==> src/rtl/i2c_cmd_sequencer.sv <==
// Command FIFO plus issue/complete sequencer in front of a simple I2C master.
// Pops one command at a time, waits for the master and returns a completion record.
module i2c_cmd_sequencer #(
    parameter int FIFO_DEPTH     = 4,
    parameter int ACCEPT_TIMEOUT = 64,
    parameter int DONE_TIMEOUT   = 1024
) (
    input  logic        I2C_clock,
    input  logic        reset_n,
    input  logic        cmd_valid,
    output logic        cmd_ready,
    input  logic [6:0]  cmd_addr,
    input  logic        cmd_rw,
    input  logic [15:0] cmd_data,
    input  logic        flush,
    output logic        m_ena,
    output logic [6:0]  m_addr,
    output logic        m_rw,
    output logic [15:0] m_data_wr,
    input  logic        m_busy,
    input  logic [15:0] m_data_rd,
    input  logic        m_ack_error,
    output logic        rsp_valid,
    output logic [6:0]  rsp_addr,
    output logic        rsp_rw,
    output logic [15:0] rsp_data,
    output logic        rsp_ack_error,
    output logic        rsp_timeout,
    output logic [4:0]  fifo_count,
    output logic        seq_busy
);

    localparam int AW = (FIFO_DEPTH > 1) ? $clog2(FIFO_DEPTH) : 1;
    localparam logic [4:0]  DEPTH5   = 5'(FIFO_DEPTH);
    localparam logic [15:0] ACC_LIM  = 16'(ACCEPT_TIMEOUT - 1);
    localparam logic [15:0] DONE_LIM = 16'(DONE_TIMEOUT - 1);

    typedef enum logic [1:0] {IDLE, ISSUE, WAIT_DONE, RESPOND} state_t;

    state_t         state, state_d;
    logic [23:0]    mem [FIFO_DEPTH];
    logic [AW-1:0]  wr_ptr, rd_ptr;
    logic [4:0]     count;
    logic [15:0]    timer, timer_d;
    logic           push, pop;
    logic [23:0]    head;

    logic           m_ena_d, m_rw_d, rsp_rw_d, rsp_ack_d, rsp_to_d;
    logic [6:0]     m_addr_d, rsp_addr_d;
    logic [15:0]    m_data_wr_d, rsp_data_d;

    assign cmd_ready  = (count < DEPTH5);
    assign push       = cmd_valid && cmd_ready && !flush;
    assign pop        = (state == IDLE) && (count != 5'd0) && !m_busy;
    assign head       = mem[rd_ptr];
    assign fifo_count = count;
    assign seq_busy   = (state != IDLE);
    assign rsp_valid  = (state == RESPOND);

    always_ff @(posedge I2C_clock) begin
        if (push)
            mem[wr_ptr] <= {cmd_addr, cmd_rw, cmd_data};
    end

    // flush only clears the queue; a command already popped keeps running
    always_ff @(posedge I2C_clock or negedge reset_n) begin
        if (!reset_n) begin
            wr_ptr <= '0;
            rd_ptr <= '0;
            count  <= '0;
        end else if (flush) begin
            wr_ptr <= '0;
            rd_ptr <= '0;
            count  <= '0;
        end else begin
            if (push)
                wr_ptr <= wr_ptr + 1'b1;
            if (pop)
                rd_ptr <= rd_ptr + 1'b1;
            count <= count + {4'd0, push} - {4'd0, pop};
        end
    end

    always_comb begin
        state_d     = state;
        m_ena_d     = m_ena;
        m_addr_d    = m_addr;
        m_rw_d      = m_rw;
        m_data_wr_d = m_data_wr;
        rsp_addr_d  = rsp_addr;
        rsp_rw_d    = rsp_rw;
        rsp_data_d  = rsp_data;
        rsp_ack_d   = rsp_ack_error;
        rsp_to_d    = rsp_timeout;
        unique case (state)
            IDLE: begin
                if (pop) begin
                    state_d = ISSUE;
                    m_ena_d = 1'b1;
                    {m_addr_d, m_rw_d, m_data_wr_d} = head;
                end
            end
            ISSUE: begin
                if (m_busy) begin
                    state_d = WAIT_DONE;
                    m_ena_d = 1'b0;
                end else if (timer >= ACC_LIM) begin
                    state_d    = RESPOND;
                    m_ena_d    = 1'b0;
                    rsp_to_d   = 1'b1;
                    rsp_data_d = '0;
                    rsp_ack_d  = 1'b0;
                end
            end
            WAIT_DONE: begin
                if (!m_busy) begin
                    state_d    = RESPOND;
                    rsp_data_d = m_data_rd;
                    rsp_ack_d  = m_ack_error;
                    rsp_to_d   = 1'b0;
                end else if (timer >= DONE_LIM) begin
                    state_d    = RESPOND;
                    rsp_to_d   = 1'b1;
                    rsp_data_d = '0;
                    rsp_ack_d  = 1'b0;
                end
            end
            RESPOND: state_d = IDLE;
            default: state_d = IDLE;
        endcase
        if (state_d == RESPOND && state != RESPOND) begin
            rsp_addr_d = m_addr;
            rsp_rw_d   = m_rw;
        end
        if (state_d != state)
            timer_d = '0;
        else if (timer == 16'hFFFF)
            timer_d = timer;
        else
            timer_d = timer + 16'd1;
    end

    always_ff @(posedge I2C_clock or negedge reset_n) begin
        if (!reset_n) begin
            state         <= IDLE;
            timer         <= '0;
            m_ena         <= 1'b0;
            m_addr        <= '0;
            m_rw          <= 1'b0;
            m_data_wr     <= '0;
            rsp_addr      <= '0;
            rsp_rw        <= 1'b0;
            rsp_data      <= '0;
            rsp_ack_error <= 1'b0;
            rsp_timeout   <= 1'b0;
        end else begin
            state         <= state_d;
            timer         <= timer_d;
            m_ena         <= m_ena_d;
            m_addr        <= m_addr_d;
            m_rw          <= m_rw_d;
            m_data_wr     <= m_data_wr_d;
            rsp_addr      <= rsp_addr_d;
            rsp_rw        <= rsp_rw_d;
            rsp_data      <= rsp_data_d;
            rsp_ack_error <= rsp_ack_d;
            rsp_timeout   <= rsp_to_d;
        end
    end

endmodule

==> config.mk <==
export PLATFORM = ihp-sg13g2
export DESIGN_NAME = i2c_cmd_sequencer
export DESIGN_NICKNAME = d
export VERILOG_FILES = /design/src/rtl/i2c_cmd_sequencer.sv
export SDC_FILE = /design/constraint.sdc
export NUM_CORES = 1
export LEC_CHECK = 0
export BUFFER_PORTS_ARGS = -buffer_cell sg13g2_buf_2
export CAP_MARGIN = 0
export CORE_ASPECT_RATIO = 2
export CORE_MARGIN = 20
export CORE_UTILIZATION = 50
export DETAILED_ROUTE_END_ITERATION = 7
export PLACE_DENSITY = 0.73
export SYNTH_ARGS = -nofsm -noshare
export SYNTH_HDL_FRONTEND = slang
export SYNTH_SLANG_ARGS = --single-unit
==> constraint.sdc <==
create_clock -name I2C_clock -period 3.04 [get_ports I2C_clock]
set_clock_uncertainty 0.1 [all_clocks]
set_input_delay 0.912 -clock I2C_clock [delete_from_list [all_inputs] [get_ports I2C_clock]]
set_output_delay 0.912 -clock I2C_clock [all_outputs]
set_load 0.005 [all_outputs]
==> results of run 1 <==
[power by group through the flow]
stage	Combinational (mW)	Clock [mW]	Sequential, mW
4_1_cts	1.29	2.33	4.51
3_3_place_gp	1.25	0	4.50
2_1_floorplan	0.874	0	4.41
5_1_grt	1.40	2.43	4.57
3_5_place_dp	1.29	0	4.52
6_report	1.27	2.31	4.49
[cell type report]
| class | instances | area [µm²] | share of cell area (%) |
|---|---|---|---|
| tie cells | 96 | 696.7 | 4.100 |
| clock buffers | 49 | 1504 | 8.852 |
| inverters | 8 | 43.55 | 0.2563 |
| multi-input cells | 312 | 4859 | 28.60 |
| repair buffers | 151 | 1288 | 7.581 |
| clock inverters | 14 | 76.20 | 0.4485 |
| flip-flops and latches | 174 | 8524 | 50.17 |
[cell usage after synthesis (all sizes together), types with 2 or more instances]
cell    number
nand4        5
nand2b       2
nand3       12
nand3b       2
or2          4
nor2        26
a21o        20
o21ai        7
buf         35
a21oi       13
and2        21
xor2         6
mux2       129
inv          8
nor3        13
dfrbpq     174
nor4         6
and4         3
mux4        24
nor2b        4
xnor2        5
nand2        8
[registers in the layout, summed over array words and instances, names as in the netlist, 5 cells and up]
| signal | cells |
|---|---|
| timer | 16 |
| m_data_wr | 16 |
| mem | 96 |
| rsp_addr | 7 |
| rsp_data | 16 |
| m_addr | 7 |
| fifo_count | 5 |
[kinds of logic (layout without fill, tap and decap cells)]
group           count (synthesis)  in the layout  synth area share (%)
buf+inv                        43            222                 3.111
mux                           153            153                 23.64
xor+xnor                       11             11                 1.155
flops                         174            174                 61.68
other cells                     1             96               0.05251
simple gates                  107            107                 7.129
compound gates                 41             41                 3.229
[metal layers]
layer	GRT usage, %	wire length [µm]	vias to the layer above
Metal1	-	-	2516
Metal2	19.52	13070	2145
Metal3	11.61	10220	77
Metal4	0.05102	570	0
Metal5	0	0	-
[how the worst min path moves through the flow]
stage / start / to / slack [ns] / cells after the start
after CTS: rsp_timeout / rsp_timeout / 0.20 / 2
after global placement: rsp_timeout / rsp_timeout / 0.18 / 2
after global routing: rsp_data[7] / rsp_data[7] / 0.22 / 1
after detailed placement: rsp_timeout / rsp_timeout / 0.19 / 2
after floorplan: timer[5] / timer[5] / 0.18 / 2
final: rsp_timeout / rsp_timeout / 0.19 / 2
[worst min-delay path: stages, from the launching register on]
cell and delay, ns:
dfrbpq_1 0.17, inv_1 0.03, a21oi_1 0.05
==> results.ini, run 1 <==
[outcome]
outcome = complete, but fails checks
violations = max-fanout violations

[cells_and_area]
fill_cells = 1243
nets = 838
fin_cells = 804
final_core_util_pct = 62.92
design_area_um2 = 16990
n_antenna_cell = 0
area_growth_pct = 22.95
final_cell_mix = dfrbpq_1 (174), mux2_1 (122), buf_2 (106), tiehi (96), buf_1 (45)
layout_commonest_cell = dfrbpq_1
drive_above_1_share_pct = 20.65

[setup_path]
critPathLaunchType = register
slowest_delay_ns = 0.22
crit_slowest_cell = dfrbpq_1
cp_num_cells = 2
endpoint_kind = output port
r2r_start = timer[1]
setup.worst_path.class = reg2out
required_ns = 2.03
endpoint = cmd_ready
rrSetupSlack_ns = 1.20
reg2regPathDepth = 7
worstPathArrival_ns = 0.93
worst-path-max-fanout = 5
crit_family = flip-flops
r2r-end = rsp_addr[5]
worstPathCellList = nor3_2, buf_2
crit_start = fifo_count[2]
cp_num_buf_inv = 1

[grt]
grt_pass1_wl_mm = 37.17
grt_max_degree = 17
grt_usage_pct = 7.615
grt_pass1_vias = 5199
overflow = 0
antenna_found_initial = 0

[synth]
netlist_instances = 530
synth_warnings = 1
yosysTopAreaCell = dfrbpq_1
synth_top_area_share_pct = 61.68
ys_top_cells_by_area = dfrbpq_1 (62%), mux2_1 (16%), mux4_1 (6.6%), a21o_1 (1.8%), and2_1 (1.4%)
synth-seq-cells = 174
syn-cell-area_um2 = 13820
synth.distinct_cells = 33
avgSynthCellArea_um2 = 26.08
synth_seq_area_share_pct = 61.68
synth_ff_type = dfrbpq_1

[place]
portBuffers = 104
dp.cells = 741
dpl_cell_area_um2 = 15410
dp_slack_ns = 0.7431
gp_congestion = 0.5076
hpwl_mm = 18.04

[route]
routedWlPerCell_um = 29.68
vias = 4738
routed_via_density = 5.893
drc_errors = 0
antenna_left = 0
drt_iter0_drc = 163
wirelength_mm = 23.86
firstDrtPassIters = 5

[power]
p_comb_share_pct = 15.7
internal-power_mw = 6.575
pwr-share-clk_pct = 28.6
power.density_nw_per_um2 = 475.0
p_seq_share_pct = 55.7
peakVddDrop_v = 0.007939
p_sw_share_pct = 18.52
power_mw = 8.071
power_switching_mw = 1.495
leakage_nw = 758.4

[clocking]
cts_made_buffers = 49
insertion_delay_ns = 0.37
cts_resized = 0
cts_max_path_buffers = 3
cts_tree = built
postCtsSetupBuffers = 0
htree_num_levels = 5
clockRootBuffer = buf_8
clkSinkCount = 174
path_clk_slew_ns = 0.03
hold_buffers = 0

[sta]
worst_slack_ns = 1.101
drv_fanout = 1
tightestPinTransition_ns = 0.4465
min_period_over_period_pct = 63.77
hold_viol = 0
grt_setup_unrepaired = false
finalSetupTns_ns = 0
final_max_slew_viol_count = 0
fin_crit_ns = 1.939
setup_viol = 0
max_freq_mhz = 515.8
relSlewSlack_pct = 82.19
holdWs_ns = 0.1939

[floorplanning]
start_util_pct = 51.18
dieArea_um2 = 43350
core_area_um2 = 27010
rows = 61
dieHeight_um = 275.1
nWellTaps = 0
ioPinCount = 105
dieWidth_um = 157.6

[min_path]
hold_class = reg2reg

[flow_run]
cap_violations = 0

Note: power is estimated with default switching activity, not from simulation.
==> inputs of run 2 (changes only) <==
--- a/config.mk
+++ b/config.mk
@@ -5,13 +5,14 @@
 export SDC_FILE = /design/constraint.sdc
 export NUM_CORES = 1
 export LEC_CHECK = 0
+export ABC_AREA = 1
 export BUFFER_PORTS_ARGS = -buffer_cell sg13g2_buf_2
 export CAP_MARGIN = 0
 export CORE_ASPECT_RATIO = 2
 export CORE_MARGIN = 20
 export CORE_UTILIZATION = 50
 export DETAILED_ROUTE_END_ITERATION = 7
-export PLACE_DENSITY = 0.73
+export PLACE_DENSITY = 0.76
 export SYNTH_ARGS = -nofsm -noshare
 export SYNTH_HDL_FRONTEND = slang
 export SYNTH_SLANG_ARGS = --single-unit
==> constraint.sdc (replaced) <==
create_clock -name I2C_clock -period 1.7 [get_ports I2C_clock]
set_clock_uncertainty 0.1 [all_clocks]
set_input_delay 0.51 -clock I2C_clock [delete_from_list [all_inputs] [get_ports I2C_clock]]
set_output_delay 0.51 -clock I2C_clock [all_outputs]
set_load 0.005 [all_outputs]
==> run 2 against run 1 <==
The run still ends with max-fanout violations unresolved. Routed wire length grew 10%. Utilization is 1.4 points higher. Clock power increased by 79%. Flip-flop and latch count stayed put. Critical endpoint is now timer[0]. Highest routed layer is now Metal5.
==> results.ini, run 2 <==
[route]
routed_via_density = 5.514
metal3_wirelength_mm = 10.56
drt_iter0_drc = 246
wirelength_mm = 26.32
wl_metal4_um = 724
vias = 6347
antenna_left = 0
routedWlPerCell_um = 22.87
firstDrtPassIters = 4
drc_errors = 0
wl_metal2_mm = 14.97

[synth]
netlist_instances = 835
synth.distinct_cells = 30
synth_seq_area_share_pct = 60.34
synth-seq-cells = 174
synth_warnings = 1
synth_ff_type = dfrbpq_1
avgSynthCellArea_um2 = 16.92
synthTopCellsByCount = o21ai_1 (207), dfrbpq_1 (174), nand2_1 (153)
synth_top_area_share_pct = 60.34
yosysTopAreaCell = dfrbpq_1
ys_top_cells_by_area = dfrbpq_1 (60%), o21ai_1 (13%), nand2_1 (7.9%), inv_1 (3.8%), a21oi_1 (2.4%)
syn-cell-area_um2 = 14130
synth.most_common_cell = o21ai_1

[floorplanning]
start_util_pct = 50.84
dieArea_um2 = 44120
rows = 62
dieHeight_um = 277.7
core_area_um2 = 27790
dieWidth_um = 158.9
nWellTaps = 0
ioPinCount = 105

[cells_and_area]
n_antenna_cell = 0
area_growth_pct = 26.47
largest-register = mem
largest_reg_flops = 96
seq_area_um2 = 8529
design_area_um2 = 17870
nets = 1185
final_cell_mix = o21ai_1 (207), dfrbpq_1 (171), nand2_1 (150), buf_2 (126), inv_1 (112)
drive_above_1_share_pct = 18.51
multi_input_area_um2 = 4659
fill_cells = 1403
layout_commonest_cell = o21ai_1

[setup_path]
worstPathArrival_ns = 1.77
critPathLaunchType = register
endpoint_kind = register
required_ns = 1.85
reg2regPathDepth = 9
worst-path-max-fanout = 8
setup.worst_path.class = reg2reg

[clocking]
insertion_delay_ns = 0.37
path_clk_slew_ns = 0.03
htree_num_levels = 5
cts_made_buffers = 49
clockRootBuffer = buf_8
cts_max_path_buffers = 3
hold_buffers = 0
cts_tree = built
clkSinkCount = 174

[sta]
setup_viol = 0
holdWs_ns = 0.1871
grt_setup_unrepaired = true
fin_crit_ns = 1.624
min_period_over_period_pct = 95.55
relSlewSlack_pct = 90.38
finalSetupTns_ns = 0
drv_fanout = 1
final_max_slew_viol_count = 0
tightestPinTransition_ns = 0.2413
max_freq_mhz = 615.6
hold_viol = 0

[power]
power.density_nw_per_um2 = 861.3
peakVddDrop_v = 0.01188
power_mw = 15.39
leakage_nw = 734.6

[place]
hpwl_mm = 19.71
dpl_cell_area_um2 = 16150
portBuffers = 104
gp_congestion = 0.5736

[grt]
grt_pass1_vias = 6375
antenna_found_initial = 0
grt_pass1_wl_mm = 41.46
grt_usage_pct = 8.140
overflow = 0
grt_max_degree = 17

[outcome]
outcome = complete, but fails checks
violations = max-fanout violations

[min_path]
hold_class = reg2reg
hold_path_depth = 2

[flow_run]
cap_violations = 0

[run 2: path summary, 6_finish.rpt]
check / startpoint / end / slack, ns
min in group asynchronous: reset_n / m_data_wr[12] / 0.31
setup reg to reg: timer[1] / timer[0] / 0.08
setup / recovery: timer[1] / timer[0] / 0.08
hold reg to reg: mem[2][1] / mem[2][1] / 0.19
max in group asynchronous: reset_n / rsp_addr[5] / 0.81
hold / removal: mem[2][1] / mem[2][1] / 0.19
[run 2: timing repair]
action | CTS | global route
setup buffers | 0 | 6
endpoints found under the setup margin | 0 | 63
gates resized for setup | 0 | 23
[run 2: area by class of cell]
type                    count  share of cell area, %
flip-flops and latches    174                  47.74
clock inverters            14                 0.4265
repair buffers            209                  10.45
clock buffers              49                  8.419
tie cells                  96                  3.900
inverters                  98                  2.986
multi-input cells         511                  26.08
[run 2: power breakdown]
group	internal, mW	total, mW	switching, mW
Combinational	1.37	3.01	1.65
Clock	2.81	4.13	1.32
Sequential	7.69	8.24	0.547
[run 2: through the flow]
step	instances	setup slack [ns]	utilization (%)
2_1_floorplan	930	0.1157	-
3_3_place_gp	1082	0.08297	58.12
3_5_place_dp	1082	0.04994	58.12
4_1_cts	1145	0.03537	63.80
5_1_grt	1151	-0.08746	64.30
6_report	1151	0.07562	64.30
[run 2: critical path: stages, from the launching register on]
cell	delay, ns
dfrbpq_2	0.19
nand2_2	0.07
nor2b_2	0.09
nand4_1	0.20
nor3_2	0.16
nand3_1	0.15
nor3_2	0.13
nand4_1	0.19
buf_4	0.16
a21oi_1	0.07
[run 2: metal layers]
| metal | up-vias | share of wire (%) | global-route usage [%] |
|---|---|---|---|
| Metal5 | - | 0.26 | 0 |
| Metal4 | 8 | 2.8 | 0 |
| Metal3 | 122 | 40 | 11.49 |
| Metal2 | 2826 | 57 | 22.47 |
| Metal1 | 3391 | - | - |
[run 2: cell families (layout without fill, tap and decap cells)]
group	Yosys count	in the layout	synth area share, %
multiplexers	16	16	2.055
AO/OA/AOI/OAI	258	258	17.02
XOR/XNOR	16	16	1.644
AND/OR/NAND/NOR	221	221	12.00
buffers and inverters	149	370	6.897
other	1	96	0.05137
flip-flops	174	174	60.34
==> inputs of run 3 (changes only) <==
--- a/config.mk
+++ b/config.mk
@@ -12,7 +12,7 @@
 export CORE_MARGIN = 20
 export CORE_UTILIZATION = 50
 export DETAILED_ROUTE_END_ITERATION = 7
-export PLACE_DENSITY = 0.76
+export PLACE_DENSITY = 0.73
 export SYNTH_ARGS = -nofsm -noshare
 export SYNTH_HDL_FRONTEND = slang
 export SYNTH_SLANG_ARGS = --single-unit
==> constraint.sdc (replaced) <==
create_clock -name I2C_clock -period 1.8 [get_ports I2C_clock]
set_clock_uncertainty 0.1 [all_clocks]
set_input_delay 0.27 -clock I2C_clock [delete_from_list [all_inputs] [get_ports I2C_clock]]
set_output_delay 0.27 -clock I2C_clock [all_outputs]
set_load 0.005 [all_outputs]
==> run 3 against run 2 <==
The run still ends with max-fanout violations unresolved. First-iteration DRC count up 40%. Register-to-register slack better by 0.03 ns. Clock power down 5.3%. Utilization grew 0.42 points. Routed wire length down 0.98%. Power decreased by 6.0%. Largest cell class unchanged.
==> results.ini, run 3 (same netlist as run 2, synthesis figures left out) <==
[outcome]
outcome = complete, but fails checks
violations = max-fanout violations

[power]
peakVddDrop_v = 0.01748
power_mw = 14.47
leakage_nw = 727.0
power.density_nw_per_um2 = 804.6

[cells_and_area]
seq_area_um2 = 8526
nets = 1198
area_growth_pct = 27.29
multi_input_area_um2 = 4629
largest-register = mem
n_antenna_cell = 0
largest_reg_flops = 96
fill_cells = 1393
final_core_util_pct = 64.72
layout_commonest_cell = o21ai_1
drive_above_1_share_pct = 15.98
final_cell_mix = o21ai_1 (207), dfrbpq_1 (173), nand2_1 (152), buf_2 (117), inv_1 (112)

[floorplanning]
rows = 62
nWellTaps = 0
dieWidth_um = 158.9
core_area_um2 = 27790
ioPinCount = 105
dieHeight_um = 277.7
start_util_pct = 50.84
dieArea_um2 = 44120

[sta]
tightestPinTransition_ns = 0.2482
max_freq_mhz = 590.1
drv_fanout = 1
min_period_over_period_pct = 94.14
fin_crit_ns = 1.695
setup_viol = 0
final_max_slew_viol_count = 0
hold_viol = 0
relSlewSlack_pct = 90.10

[setup_path]
endpoint_kind = register
slowest_delay_ns = 0.20
critPathLaunchType = register
crit_start = timer[1]
crit_family = simple AND/OR/NAND/NOR gates
worstPathArrival_ns = 1.83
setup.worst_path.class = reg2reg
cp_num_buf_inv = 2
r2r_start = timer[1]
worst-path-max-fanout = 4
required_ns = 1.94
worstPathCellList = nand2_2, nor2b_2, nand4_1, nor3_2, nand3_1, nor3_2, nand4_1, buf_1, buf_1, a21oi_2
crit_slowest_cell = dfrbpq_1

[route]
wirelength_mm = 26.06
routedWlPerCell_um = 22.39
vias = 6372
firstDrtPassIters = 4
routed_via_density = 5.474
drc_errors = 0
antenna_left = 0
drt_iter0_drc = 344

[clocking]
insertion_delay_ns = 0.37
htree_num_levels = 5
path_clk_slew_ns = 0.03
clockRootBuffer = buf_8
cts_made_buffers = 49
cts_max_path_buffers = 3
cts_tree = built
clkSinkCount = 174

[flow_run]
cap_violations = 0

[place]
portBuffers = 104
gp_congestion = 0.5723
hpwl_mm = 19.32

[grt]
overflow = 0
grt_usage_pct = 8.185
grt_max_degree = 17
antenna_found_initial = 0
grt_pass1_vias = 6536
grt_pass1_wl_mm = 41.87

[min_path]
holdCritStartpoint = cmd_data[8]
hold_class = in2reg

run 3: cell count changes in the layout (fill, tap and decap cells not counted):
cell | previous run | this run
dfrbpq_1 | 171 | 173
a21oi_2 | 13 | 10
dlygate4sd3_1 | 0 | 18
nor3_2 | 3 | 2
nor3_1 | 4 | 5
buf_8 | 36 | 34
buf_4 | 10 | 2
buf_1 | 70 | 84
dfrbpq_2 | 3 | 1
a21oi_1 | 35 | 38
buf_2 | 126 | 117
nand2_1 | 150 | 152
nand2_2 | 4 | 2
run 3: layer usage:
layer | part of all wire (%) | GRT usage (%) | vias to the layer above | wire (µm)
Metal3 | 41 | 11.89 | 117 | 10750
Metal2 | 56 | 22.14 | 2836 | 14610
Metal4 | 2.6 | 0 | 2 | 682
Metal1 | - | - | 3417 | -
Metal5 | 0.10 | 0 | - | 27
run 3: worst paths after layout:
check,endpoint,slack (ns),depth (start not counted)
max,timer[11],0.11,10
min,mem[3][8],0.03,3
max reg2reg,timer[11],0.11,10
min reg2reg,mem[2][3],0.19,2
max in group asynchronous,rsp_ack_error,1.06,3
min in group asynchronous,rd_ptr[0],0.04,1
run 3: timing repair:
item                       in CTS  in global routing
hold buffers                   18                  0
resized for setup               0                  5
hold endpoints to repair       21                  0
setup endpoints to repair       0                 28
setup buffers                   0                  5
run 3: cell type report:
type                       count  share of cell area [%]
sequential                   174                   47.41
multi-input combinational    511                   25.74
timing repair buffer         222                   11.22
clock buffer                  49                   8.364
tie                           96                   3.874
inverter                      98                   2.966
clock inverter                14                  0.4238
run 3: stage by stage:
step,cells,worst slack [ns],hold WS [ns],area (µm²),setup TNS (ns)
2_1_floorplan,930,0.2422,0.1644,14820,0
3_3_place_gp,1078,0.1430,0.1755,16060,0
3_5_place_dp,1078,0.1149,0.1801,16060,0
4_1_cts,1159,0.06558,0.01159,17930,0
5_1_grt,1164,-0.04317,0.01463,17980,-0.1824
6_report,1164,0.1055,0.03294,17980,0
run 3: report_power, final:
group          internal [mW]  switching [mW]
clock                   2.66            1.25
sequential              7.26           0.505
combinational           1.26            1.53
run 3: tightest hold or removal path: stages:
cell and delay [ns]:
buf_2 0.06, inv_1 0.07, o21ai_1 0.07
